## src/rtl/edge_det_pkg.sv

```systemverilog
// Shared types and helpers for the edge detector bank.
package edge_det_pkg;

  // Per-channel edge selection, encoded as the 2-bit field in the mode bus.
  typedef enum logic [1:0] {
    EDGE_OFF  = 2'b00,
    EDGE_RISE = 2'b01,
    EDGE_FALL = 2'b10,
    EDGE_BOTH = 2'b11
  } edge_mode_t;

  // True when the filtered level moving from old_lvl to new_lvl is an edge
  // the channel has been asked to report.
  function automatic logic edge_qualifies(input edge_mode_t mode,
                                          input logic       old_lvl,
                                          input logic       new_lvl);
    logic w_q;
    w_q = 1'b0;
    case (mode)
      EDGE_RISE: w_q = ~old_lvl &  new_lvl;
      EDGE_FALL: w_q =  old_lvl & ~new_lvl;
      EDGE_BOTH: w_q =  old_lvl ^  new_lvl;
      default:   w_q = 1'b0;
    endcase
    return w_q;
  endfunction

endpackage

```

## src/rtl/edge_det_channel.sv

```systemverilog
// One channel: synchroniser, glitch filter, edge classifier and sticky flag.
// There is no valid/ready handshake anywhere in this block: every input is
// sampled on every rising clk edge and every output is a plain level or a
// one-cycle pulse.
module edge_det_channel
  import edge_det_pkg::*;
#(
  parameter int SYNC_STAGES = 2,
  parameter int FILT_W      = 4
) (
  input  logic              clk,
  input  logic              resetn,
  input  logic              data_in,
  input  edge_mode_t        mode,
  input  logic [FILT_W-1:0] filt_len,
  input  logic              clr,
  output logic              level_out,
  output logic              pulse_out,
  output logic              sticky
);

  logic              w_s;
  logic              w_lvl_nxt;
  logic [FILT_W-1:0] w_cnt_nxt;
  logic              w_hit;

  logic              r_lvl;
  logic [FILT_W-1:0] r_cnt;
  logic              r_pulse;
  logic              r_sticky;

  generate
    if (SYNC_STAGES == 0) begin : g_no_sync
      // Input already lives in the clk domain.
      assign w_s = data_in;
    end else begin : g_sync
      logic [SYNC_STAGES-1:0] r_sync;

      // Synchroniser shift chain; reset clears it so a stale level is not seen.
      always_ff @(posedge clk) begin
        if (!resetn) begin
          r_sync <= '0;
        end else begin
          r_sync[0] <= data_in;
          for (int k = 1; k < SYNC_STAGES; k++) begin
            r_sync[k] <= r_sync[k-1];
          end
        end
      end

      assign w_s = r_sync[SYNC_STAGES-1];
    end
  endgenerate

  // Filter next state: accept a new level once it has differed for
  // filt_len+1 consecutive samples. The >= compare lets a shortened
  // filt_len accept a count that is already past it.
  always_comb begin
    w_lvl_nxt = r_lvl;
    w_cnt_nxt = r_cnt;
    if (w_s == r_lvl) begin
      w_cnt_nxt = '0;
    end else if (r_cnt >= filt_len) begin
      w_lvl_nxt = w_s;
      w_cnt_nxt = '0;
    end else begin
      w_cnt_nxt = r_cnt + FILT_W'(1);
    end
  end

  // Edge is judged on the filtered level update, never on the raw input.
  assign w_hit = edge_qualifies(mode, r_lvl, w_lvl_nxt);

  // Level, count, pulse and sticky registers; a qualifying edge beats clr.
  always_ff @(posedge clk) begin
    if (!resetn) begin
      r_lvl    <= 1'b0;
      r_cnt    <= '0;
      r_pulse  <= 1'b0;
      r_sticky <= 1'b0;
    end else begin
      r_lvl    <= w_lvl_nxt;
      r_cnt    <= w_cnt_nxt;
      r_pulse  <= w_hit;
      r_sticky <= w_hit | (r_sticky & ~clr);
    end
  end

  assign level_out = r_lvl;
  assign pulse_out = r_pulse;
  assign sticky    = r_sticky;

endmodule

```

## src/rtl/edge_detector_bank.sv

```systemverilog
// WIDTH independent edge detector channels with a combined interrupt.
module edge_detector_bank
  import edge_det_pkg::*;
#(
  parameter int WIDTH       = 8,
  parameter int SYNC_STAGES = 2,
  parameter int FILT_W      = 4
) (
  input  logic                 clk,
  input  logic                 resetn,
  input  logic [WIDTH-1:0]     data_in,
  input  logic [2*WIDTH-1:0]   mode,
  input  logic [FILT_W-1:0]    filt_len,
  input  logic [WIDTH-1:0]     clr,
  output logic [WIDTH-1:0]     level_out,
  output logic [WIDTH-1:0]     pulse_out,
  output logic [WIDTH-1:0]     sticky,
  output logic                 irq
);

  logic [WIDTH-1:0] w_sticky;

  generate
    for (genvar i = 0; i < WIDTH; i++) begin : g_ch
      edge_det_channel #(
        .SYNC_STAGES (SYNC_STAGES),
        .FILT_W      (FILT_W)
      ) u_ch (
        .clk       (clk),
        .resetn    (resetn),
        .data_in   (data_in[i]),
        .mode      (edge_mode_t'(mode[2*i +: 2])),
        .filt_len  (filt_len),
        .clr       (clr[i]),
        .level_out (level_out[i]),
        .pulse_out (pulse_out[i]),
        .sticky    (w_sticky[i])
      );
    end
  endgenerate

  assign sticky = w_sticky;

  // Interrupt is a pure OR of registered sticky bits, so it is glitch-free.
  always_comb begin
    irq = |w_sticky;
  end

endmodule

```

## config.mk

```make
export PLATFORM = ihp-sg13g2
export DESIGN_NAME = edge_detector_bank
export DESIGN_NICKNAME = d
export VERILOG_FILES = /design/src/rtl/edge_det_pkg.sv /design/src/rtl/edge_det_channel.sv /design/src/rtl/edge_detector_bank.sv
export SDC_FILE = /design/constraint.sdc
export NUM_CORES = 1
export LEC_CHECK = 0
export ABC_CLOCK_PERIOD_IN_PS = 2600
export BUFFER_PORTS_ARGS = -buffer_cell sg13g2_buf_2
export CAP_MARGIN = 20
export CORE_UTILIZATION = 30
export CTS_CLUSTER_SIZE = 6
export DETAILED_ROUTE_END_ITERATION = 12
export PLACE_DENSITY = 0.54
export REMOVE_ABC_BUFFERS = 1
export SETUP_SLACK_MARGIN = 0.3
export SLEW_MARGIN = 20
export SYNTH_ARGS = -nofsm -noshare
export SYNTH_HDL_FRONTEND = slang
export SYNTH_SLANG_ARGS = --single-unit
```

## constraint.sdc

```tcl
create_clock -name clk -period 2.6 [get_ports clk]
set_input_delay 0.39 -clock clk [delete_from_list [all_inputs] [get_ports clk]]
set_output_delay 0.39 -clock clk [all_outputs]
set_load 0.05 [all_outputs]
```

==> flow_metrics.env, run 1 <==
export IMPL_numCtsBuffers=17
export IMPL_htree_levels=4
export IMPL_antennaDiodeCount=0
export IMPL_yosysSeqAreaShare=0.513
export IMPL_routedWlPerCell_um=21.7
export IMPL_cts_root_buf="buf_8"
export IMPL_crit_required_ps=2210
export IMPL_fillCellCount=1410
export IMPL_core_um2=22200
export IMPL_total_power_uw=2950
export IMPL_power_density_nw_per_um2=346
export IMPL_rsz0062_at_grt="false"
export IMPL_syn_inst=427
export IMPL_drv_fanout=1
export IMPL_violations="max-fanout violations"
export IMPL_drt_wl_total_mm=12.2
export IMPL_hold_viol=0
export IMPL_synth_cell_type_count=30
export IMPL_final_util=0.384
export IMPL_post_route_period_util=0.585
export IMPL_initial_utilization=0.310
export IMPL_synth_top_area_frac=0.513
export IMPL_min_period_ps=1520
export IMPL_viasPerCell=5.39
export IMPL_die_area_um2=34800
export IMPL_ctsResizeCount=0
export IMPL_criticalPathCategory="reg -> out"
export IMPL_gr_total_overflow=0
export IMPL_grt_max_degree=17
export IMPL_crit_path_max_fanout=3
export IMPL_synth_area_leaders="dfrbpq_1 51%, nor2_1 4.0%, and2_1 3.6%, nor2b_1 3.6%, buf_1 3.4%"
export IMPL_area_growth_pct=23.9
export IMPL_layout_nets=595
export IMPL_dp_slack_ps=965
export IMPL_drc=0
export IMPL_grt_pass1_wl_mm=19.5
export IMPL_hold_buffers=0
export IMPL_setup_viol=0
export IMPL_cp_end_kind="output port"
export IMPL_slew_violations=0
export IMPL_cts_buffer_depth=2
export IMPL_slew_headroom=0.839
export IMPL_cts_tree="built"
export IMPL_dp_hpwl_mm=9.65
export IMPL_finClkSkew_ps=6.05
export IMPL_clk_pin_slew_ps=30
export IMPL_setup_ws_ps=1080
export IMPL_hold_path_class="in -> reg"
export IMPL_synth_warnings=1
export IMPL_fin_tns_setup_ps=0
export IMPL_die_x_um=186
export IMPL_total_leakage_power_uw=0.897
export IMPL_cts_setup_buffers=0
export IMPL_grt_pass1_vias=3107
export IMPL_gp_congestion=0.476
export IMPL_outcome="finished with violations"
export IMPL_grt_usage=0.0496
export IMPL_max_freq_mhz=657
export IMPL_max_slew_worst_pin_slew_ps=404
export IMPL_ir_drop_mv=18.9
export IMPL_antenna_left=0
export IMPL_netlist_area_um2=6880
export IMPL_drt_iter0_markers=177
export IMPL_ys_flop_type="dfrbpq_1"
export IMPL_hold_slack_ps=250
export IMPL_synth_largest_area_cell="dfrbpq_1"
export IMPL_antenna_found_initial=0
export IMPL_tap_cells=0
export IMPL_synth_seq_cells=72
export IMPL_drtPass1Iterations=4
export IMPL_synth_area_per_cell_um2=16.1
export IMPL_dr_total_vias=3035
export IMPL_drive_gt1_frac=0.146
export IMPL_yosys_cell_count_top_type="dfrbpq_1"
export IMPL_ys_top_cells_by_count="72 x dfrbpq_1, 38 x nor2_1, 32 x buf_1"
export IMPL_arrival_ps=1130
export IMPL_cap_violations=0
export IMPL_rows=39
export IMPL_die_h_um=186
export IMPL_startpoint_type="register"
export IMPL_ios=63
export IMPL_clk_latency_ps=290
export IMPL_port_buffers=62
export IMPL_clock_sinks=72
==> worst paths after layout <==
check | cells past startpoint | startpoint | slack (ps) | end
hold reg to reg | 1 | g_ch[5].u_ch.g_sync.r_sync[0] | 260 | g_ch[5].u_ch.g_sync.r_sync[1]
setup reg to reg | 5 | g_ch[5].u_ch.r_cnt[0] | 1450 | g_ch[5].u_ch.level_out
hold / removal | 2 | data_in[1] | 250 | g_ch[1].u_ch.g_sync.r_sync[0]
setup / recovery | 3 | g_ch[2].u_ch.sticky | 1080 | irq
==> where the power goes <==
group	switching, uW	internal, uW
registers	7.13	1520
clock network	381	928
logic	69.0	45.9
total	457	2490
==> flip-flops by register name, summed over array words and instances (netlist names) <==
name	cells
g_ch.u_ch.g_sync.r_sync	16
g_ch.u_ch.pulse_out	8
g_ch.u_ch.r_cnt	32
g_ch.u_ch.level_out	8
g_ch.u_ch.sticky	8
==> metal layers <==
metal   vias to the layer above  GRT usage  wire, um
Metal5                        -          0         0
Metal4                        0          0       156
Metal3                       39     0.0760      5030
Metal2                     1309      0.128      7050
Metal1                     1687          -         -
==> area by class of cell <==
class / count / area, um2 / area share
Sequential cell: 72 / 3530 / 0.414
Multi-Input combinational cell: 300 / 2910 / 0.342
Tie cell: 72 / 523 / 0.0613
Timing Repair Buffer: 77 / 671 / 0.0788
Inverter: 17 / 96.2 / 0.0113
Clock inverter: 8 / 43.5 / 0.00511
Clock buffer: 17 / 749 / 0.0879
==> worst max-delay path: stages, from the launching register on <==
cell      delay, ps
dfrbpq_1        190
nor4_1          370
nand2_1         120
buf_2           160
==> metrics by stage <==
stage               std cells  area, um2
floorplan                 461       7060
global placement          538       7730
finish                    563       8520
CTS                       563       8520
detailed placement        538       7730
global route              563       8520
==> placed cells by master (no fill, tap or decap), types with 10 or more instances in the layout <==
cell	n
dfrbpq_1	72
tiehi	72
buf_2	62
nor2_1	38
nand2_1	30
and2_1	27
nor2b_1	27
o21ai_1	25
inv_1	23
nor3_1	22
nand2b_1	21
xnor2_1	16
buf_16	16
buf_1	15
nand3_1	14
a221oi_1	13
a21oi_1	13
nand3b_1	12
a22oi_1	10
==> logic make-up after synthesis <==
| group | count (synthesis) | synth area share |
|---|---|---|
| DFF | 72 | 0.513 |
| buffers and inverters | 54 | 0.0628 |
| other | 1 | 0.00105 |
| AOI/OAI and AO/OA | 70 | 0.110 |
| muxes | 2 | 0.00527 |
| and+or+nand+nor | 211 | 0.272 |
| xor gates and xnor gates | 17 | 0.0359 |
No activity file was read; power rests on OpenSTA's default activity.
==> inputs of run 2 (changes only) <==
- ABC_CLOCK_PERIOD_IN_PS: 2600 -> 1600
- clock period: 2.6 -> 1.6 ns (I/O delays scaled with it)
==> run 2 against run 1 <==
  * The flow still finishes with violations (max-fanout violations)
  * Critical path depth unchanged
  * Core utilization up 0.38 points
  * Via count down 0.63%
  * Power up 63%
  * Combinational power up 66%
  * Die area unchanged
  * First-iteration DRC count down 12%
  * Register-to-register slack worse by 1000 ps
  * Critical path type unchanged
  * Largest power group unchanged
==> flow_metrics.env, run 2 (same netlist as run 1, synthesis figures left out) <==
export IMPL_outcome="finished with violations"
export IMPL_violations="max-fanout violations"
export IMPL_cp_top_family="simple AND/OR/NAND/NOR gates"
export IMPL_die_h_um=186
export IMPL_cts_root_buf="buf_8"
export IMPL_layout_nets=605
export IMPL_dp_hpwl_mm=9.55
export IMPL_drtPass1Iterations=4
export IMPL_arrival_ps=970
export IMPL_dr_total_vias=3016
export IMPL_clockPowerShare=0.443
export IMPL_combPwrFrac=0.040
export IMPL_top_register="g_ch.u_ch.r_cnt"
export IMPL_slew_headroom=0.878
export IMPL_clk_pin_slew_ps=30
export IMPL_drc=0
export IMPL_area_growth_pct=25.1
export IMPL_antenna_found_initial=0
export IMPL_layout_common_cells="72 x dfrbpq_1, 72 x tiehi, 63 x buf_2, 38 x nor2_1, 30 x nand2_1"
export IMPL_hold_viol=0
export IMPL_min_period_ps=1210
export IMPL_hold_path_class="in -> reg"
export IMPL_seq_power_share=0.517
export IMPL_max_slew_worst_pin_slew_ps=306
export IMPL_grt_max_degree=17
export IMPL_grt_pass1_wl_mm=19.4
export IMPL_drive_gt1_frac=0.147
export IMPL_startpoint_type="register"
export IMPL_fillCellCount=1401
export IMPL_path_buf_inv=1
export IMPL_drt_iter0_markers=155
export IMPL_p_int_uw=4050
export IMPL_die_x_um=186
export IMPL_total_power_uw=4790
export IMPL_core_um2=22200
export IMPL_ios=63
export IMPL_die_area_um2=34800
export IMPL_viasPerCell=5.26
export IMPL_max_freq_mhz=823
export IMPL_fin_tns_setup_ps=0
export IMPL_grt_pass1_vias=3118
export IMPL_cp_slowest_cell="nor4_2"
export IMPL_critical_path_max_stage_delay_ps=240
export IMPL_reg_top3="g_ch.u_ch.r_cnt: 32 flops, g_ch.u_ch.g_sync.r_sync: 16 flops"
export IMPL_rows=39
export IMPL_criticalPathCategory="reg -> out"
export IMPL_cts_tree="built"
export IMPL_tap_cells=0
export IMPL_drt_wl_total_mm=12.1
export IMPL_power_density_nw_per_um2=557
export IMPL_finClkSkew_ps=5.61
export IMPL_grt_usage=0.0490
export IMPL_rsz0062_at_grt="true"
export IMPL_setup_viol=0
export IMPL_clock_sinks=72
export IMPL_antenna_left=0
export IMPL_routedWlPerCell_um=21.2
export IMPL_largest_reg_flops=32
export IMPL_antennaDiodeCount=0
export IMPL_ir_drop_mv=7.32
export IMPL_path_cells="nor4_2 -> nand2_1 -> buf_2"
export IMPL_clk_latency_ps=290
export IMPL_gp_congestion=0.475
export IMPL_port_buffers=62
export IMPL_crit_required_ps=1360
export IMPL_cp_end_kind="output port"
export IMPL_cap_violations=0
export IMPL_crit_path_max_fanout=3
export IMPL_cts_buffer_depth=2
export IMPL_p_switching_uw=740
export IMPL_fin_area_um2=8610
export IMPL_swShare=0.154
export IMPL_drv_fanout=1
export IMPL_gr_total_overflow=0
export IMPL_htree_levels=4
export IMPL_hold_buffers=0
export IMPL_numCtsBuffers=17
export IMPL_initial_utilization=0.310
export IMPL_placed_cell_area_um2=7780
export IMPL_slew_violations=0
export IMPL_post_route_period_util=0.759
export IMPL_total_leakage_power_uw=0.892
==> run 2: layout make-up <==
cell class	count	area (um2)	share of cell area
Inverter	17	96.2	0.0112
Sequential cell	72	3530	0.410
Clock buffer	17	749	0.0870
Clock inverter	8	43.5	0.00506
Timing Repair Buffer	87	746	0.0866
Multi-Input combinational cell	300	2920	0.340
Tie cell	72	523	0.0607
==> run 2: repair_timing <==
action	CTS	global route
endpoints found under the setup margin	1	2
pin swaps	0	2
resized for setup	1	0
setup buffers	0	3
==> run 2: final timing paths <==
kind,cells after the start,to,slack (ps),from
max,3,irq,390,g_ch[2].u_ch.sticky
min,2,g_ch[4].u_ch.g_sync.r_sync[0],100,data_in[4]
max reg2reg,5,g_ch[7].u_ch.level_out,450,g_ch[7].u_ch.r_cnt[0]
min reg2reg,1,g_ch[7].u_ch.g_sync.r_sync[1],260,g_ch[7].u_ch.g_sync.r_sync[0]
==> run 2: power by group through the flow <==
stage / Clock [uW] / Combinational (uW) / Sequential (uW)
2_1_floorplan: 0 / 99.2 / 2500
3_3_place_gp: 0 / 185 / 2500
3_5_place_dp: 0 / 187 / 2500
4_1_cts: 2180 / 188 / 2480
5_1_grt: 2260 / 215 / 2480
6_report: 2130 / 191 / 2480
==> run 2: per-layer routing <==
layer | track usage | vias up | wire length, um
Metal2 | 0.125 | 1266 | 6880
Metal1 | - | 1707 | -
Metal3 | 0.0761 | 43 | 5000
Metal5 | 0 | - | 0
Metal4 | 0 | 0 | 236
==> run 2: per-stage QoR <==
stage	hold WS, ps	cells	setup slack [ps]	utilization
after floorplan	249	461	613	-
after global placement	251	545	248	0.350
after detailed placement	251	545	221	0.350
after CTS	79.2	570	327	0.386
after global routing	70.0	573	287	0.387
final	101	573	385	0.387
==> inputs of run 3 (changes only) <==
- ABC_CLOCK_PERIOD_IN_PS: 1600 -> 1100
- PLACE_DENSITY: 0.54 -> 0.56
- clock period: 1.6 -> 1.1 ns (I/O delays scaled with it)
==> run 3 against run 2 <==
  * The run still ends with max-fanout violations unresolved
  * Worst setup slack got worse by 350 ps
  * Non-clock buffer count grew 74
  * Final cell count up 13%
  * Via count up 8.7%
  * Die area did not move
  * Worst hold slack worse by 82 ps
  * First-iteration DRC count fell by 13%
  * Sequential power grew 46%
==> flow_metrics.env, run 3 (same netlist as run 1, synthesis figures left out) <==
export IMPL_dp_hpwl_mm=9.79
export IMPL_slew_violations=0
export IMPL_r2r_end="g_ch[5].u_ch.level_out"
export IMPL_setup_ws_ps=32.9
export IMPL_gp_congestion=0.474
export IMPL_tap_cells=0
export IMPL_dr_total_vias=3277
export IMPL_final_util=0.448
export IMPL_rr_startpoint="g_ch[5].u_ch.r_cnt[0]"
export IMPL_core_um2=22200
export IMPL_drtPass1Iterations=4
export IMPL_routedWlPerCell_um=20.5
export IMPL_cts_buffer_depth=2
export IMPL_crit_start="g_ch[2].u_ch.sticky"
export IMPL_power_density_nw_per_um2=710
export IMPL_setup_viol=0
export IMPL_wl_metal2_mm=7.79
export IMPL_arrival_ps=900
export IMPL_antenna_left=0
export IMPL_drt_wl_total_mm=13.2
export IMPL_final_common_cell="tiehi"
export IMPL_cts_tree="built"
export IMPL_grt_pass1_wl_mm=21.0
export IMPL_max_freq_mhz=937
export IMPL_grt_pass1_vias=3356
export IMPL_hold_viol=0
export IMPL_drive_gt1_frac=0.304
export IMPL_grt_max_degree=17
export IMPL_dr_max_layer_used="Metal4"
export IMPL_slew_headroom=0.865
export IMPL_port_buffers=62
export IMPL_crit_required_ps=940
export IMPL_hold_path_class="in -> reg"
export IMPL_die_x_um=186
export IMPL_r2r_setup_slack_ps=90
export IMPL_layout_nets=679
export IMPL_antennaDiodeCount=0
export IMPL_layout_common_cells="72 x tiehi, 63 x buf_2, 62 x buf_1, 37 x dfrbpq_1, 35 x dfrbpq_2"
export IMPL_initial_utilization=0.310
export IMPL_cts_root_buf="buf_8"
export IMPL_numCtsBuffers=17
export IMPL_dr_wl_metal3_mm=5.23
export IMPL_top_register="g_ch.u_ch.r_cnt"
export IMPL_total_power_uw=7060
export IMPL_reg_top3="g_ch.u_ch.r_cnt: 32 flops, g_ch.u_ch.g_sync.r_sync: 16 flops"
export IMPL_rsz0062_at_grt="true"
export IMPL_metal4_length_um=220
export IMPL_min_path_cells=2
export IMPL_rows=39
export IMPL_criticalPathCategory="reg -> out"
export IMPL_outcome="finished with violations"
export IMPL_die_area_um2=34800
export IMPL_final_cells=647
export IMPL_drt_iter0_markers=135
export IMPL_dp_slack_ps=-66.5
export IMPL_startpoint_type="register"
export IMPL_drc=0
export IMPL_cp_end_kind="output port"
export IMPL_antenna_found_initial=0
export IMPL_crit_end="irq"
export IMPL_post_route_period_util=0.970
export IMPL_cap_violations=0
export IMPL_max_slew_worst_pin_slew_ps=338
export IMPL_clock_sinks=72
export IMPL_finClkSkew_ps=5.97
export IMPL_gr_total_overflow=0
export IMPL_area_growth_pct=44.7
export IMPL_drv_fanout=1
export IMPL_die_h_um=186
export IMPL_grt_usage=0.0533
export IMPL_hold_slack_ps=18.8
export IMPL_total_leakage_power_uw=0.837
export IMPL_clk_latency_ps=300
export IMPL_clk_pin_slew_ps=30
export IMPL_htree_levels=4
export IMPL_crit_path_max_fanout=2
export IMPL_ir_drop_mv=10.7
export IMPL_dp_cells=578
export IMPL_r2r_cells=6
export IMPL_violations="max-fanout violations"
export IMPL_min_period_ps=1070
export IMPL_viasPerCell=5.06
export IMPL_largest_reg_flops=32
export IMPL_ios=63
[run 3: how the worst min path moves through the flow]
stage | end | start
global placement | g_ch[6].u_ch.g_sync.r_sync[1] | g_ch[6].u_ch.g_sync.r_sync[0]
finish | g_ch[5].u_ch.g_sync.r_sync[0] | data_in[5]
CTS | g_ch[1].u_ch.g_sync.r_sync[0] | data_in[1]
floorplan | g_ch[0].u_ch.g_sync.r_sync[1] | g_ch[0].u_ch.g_sync.r_sync[0]
global route | g_ch[7].u_ch.g_sync.r_sync[0] | data_in[7]
detailed placement | g_ch[6].u_ch.g_sync.r_sync[1] | g_ch[6].u_ch.g_sync.r_sync[0]
[run 3: metal layers]
metal,vias up,track usage
Metal5,-,0
Metal1,1855,-
Metal3,54,0.0794
Metal2,1368,0.139
Metal4,0,0.000515
[run 3: report_power, final]
| group | internal [uW] | switching, uW | total [uW] |
|---|---|---|---|
| clock | 2190 | 888 | 3080 |
| combinational | 176 | 191 | 367 |
| sequential | 3600 | 15.4 | 3610 |
[run 3: final cells by class]
class | count | area [um2]
repair buffers | 161 | 1810
tie cells | 72 | 523
fillers | 1341 | 12300
multi-input cells | 300 | 3140
flip-flops and latches | 72 | 3590
clock inverters | 8 | 43.5
clock buffers | 17 | 749
inverters | 17 | 103
[run 3: repair_timing]
| action | CTS | global route |
|---|---|---|
| endpoints found under the setup margin | 74 | 73 |
| setup buffers | 33 | 8 |
| gates resized for setup | 106 | 33 |
| endpoints found under the hold margin | 0 | 3 |
| pin swaps | 64 | 26 |
| hold buffers | 0 | 3 |
[run 3: worst max-delay path: stages (launching register included)]
cell and delay, ps:
dfrbpq_2 190, nor4_2 130, buf_2 120, nand2_2 70
buf_8 100
[run 3: stage by stage]
step | area [um2] | TNS [ps]
3_5_place_dp | 8160 | -1070
5_1_grt | 9950 | -39.7
2_1_floorplan | 7060 | 0
3_3_place_gp | 8160 | -509
4_1_cts | 9700 | 0
6_report | 9950 | 0
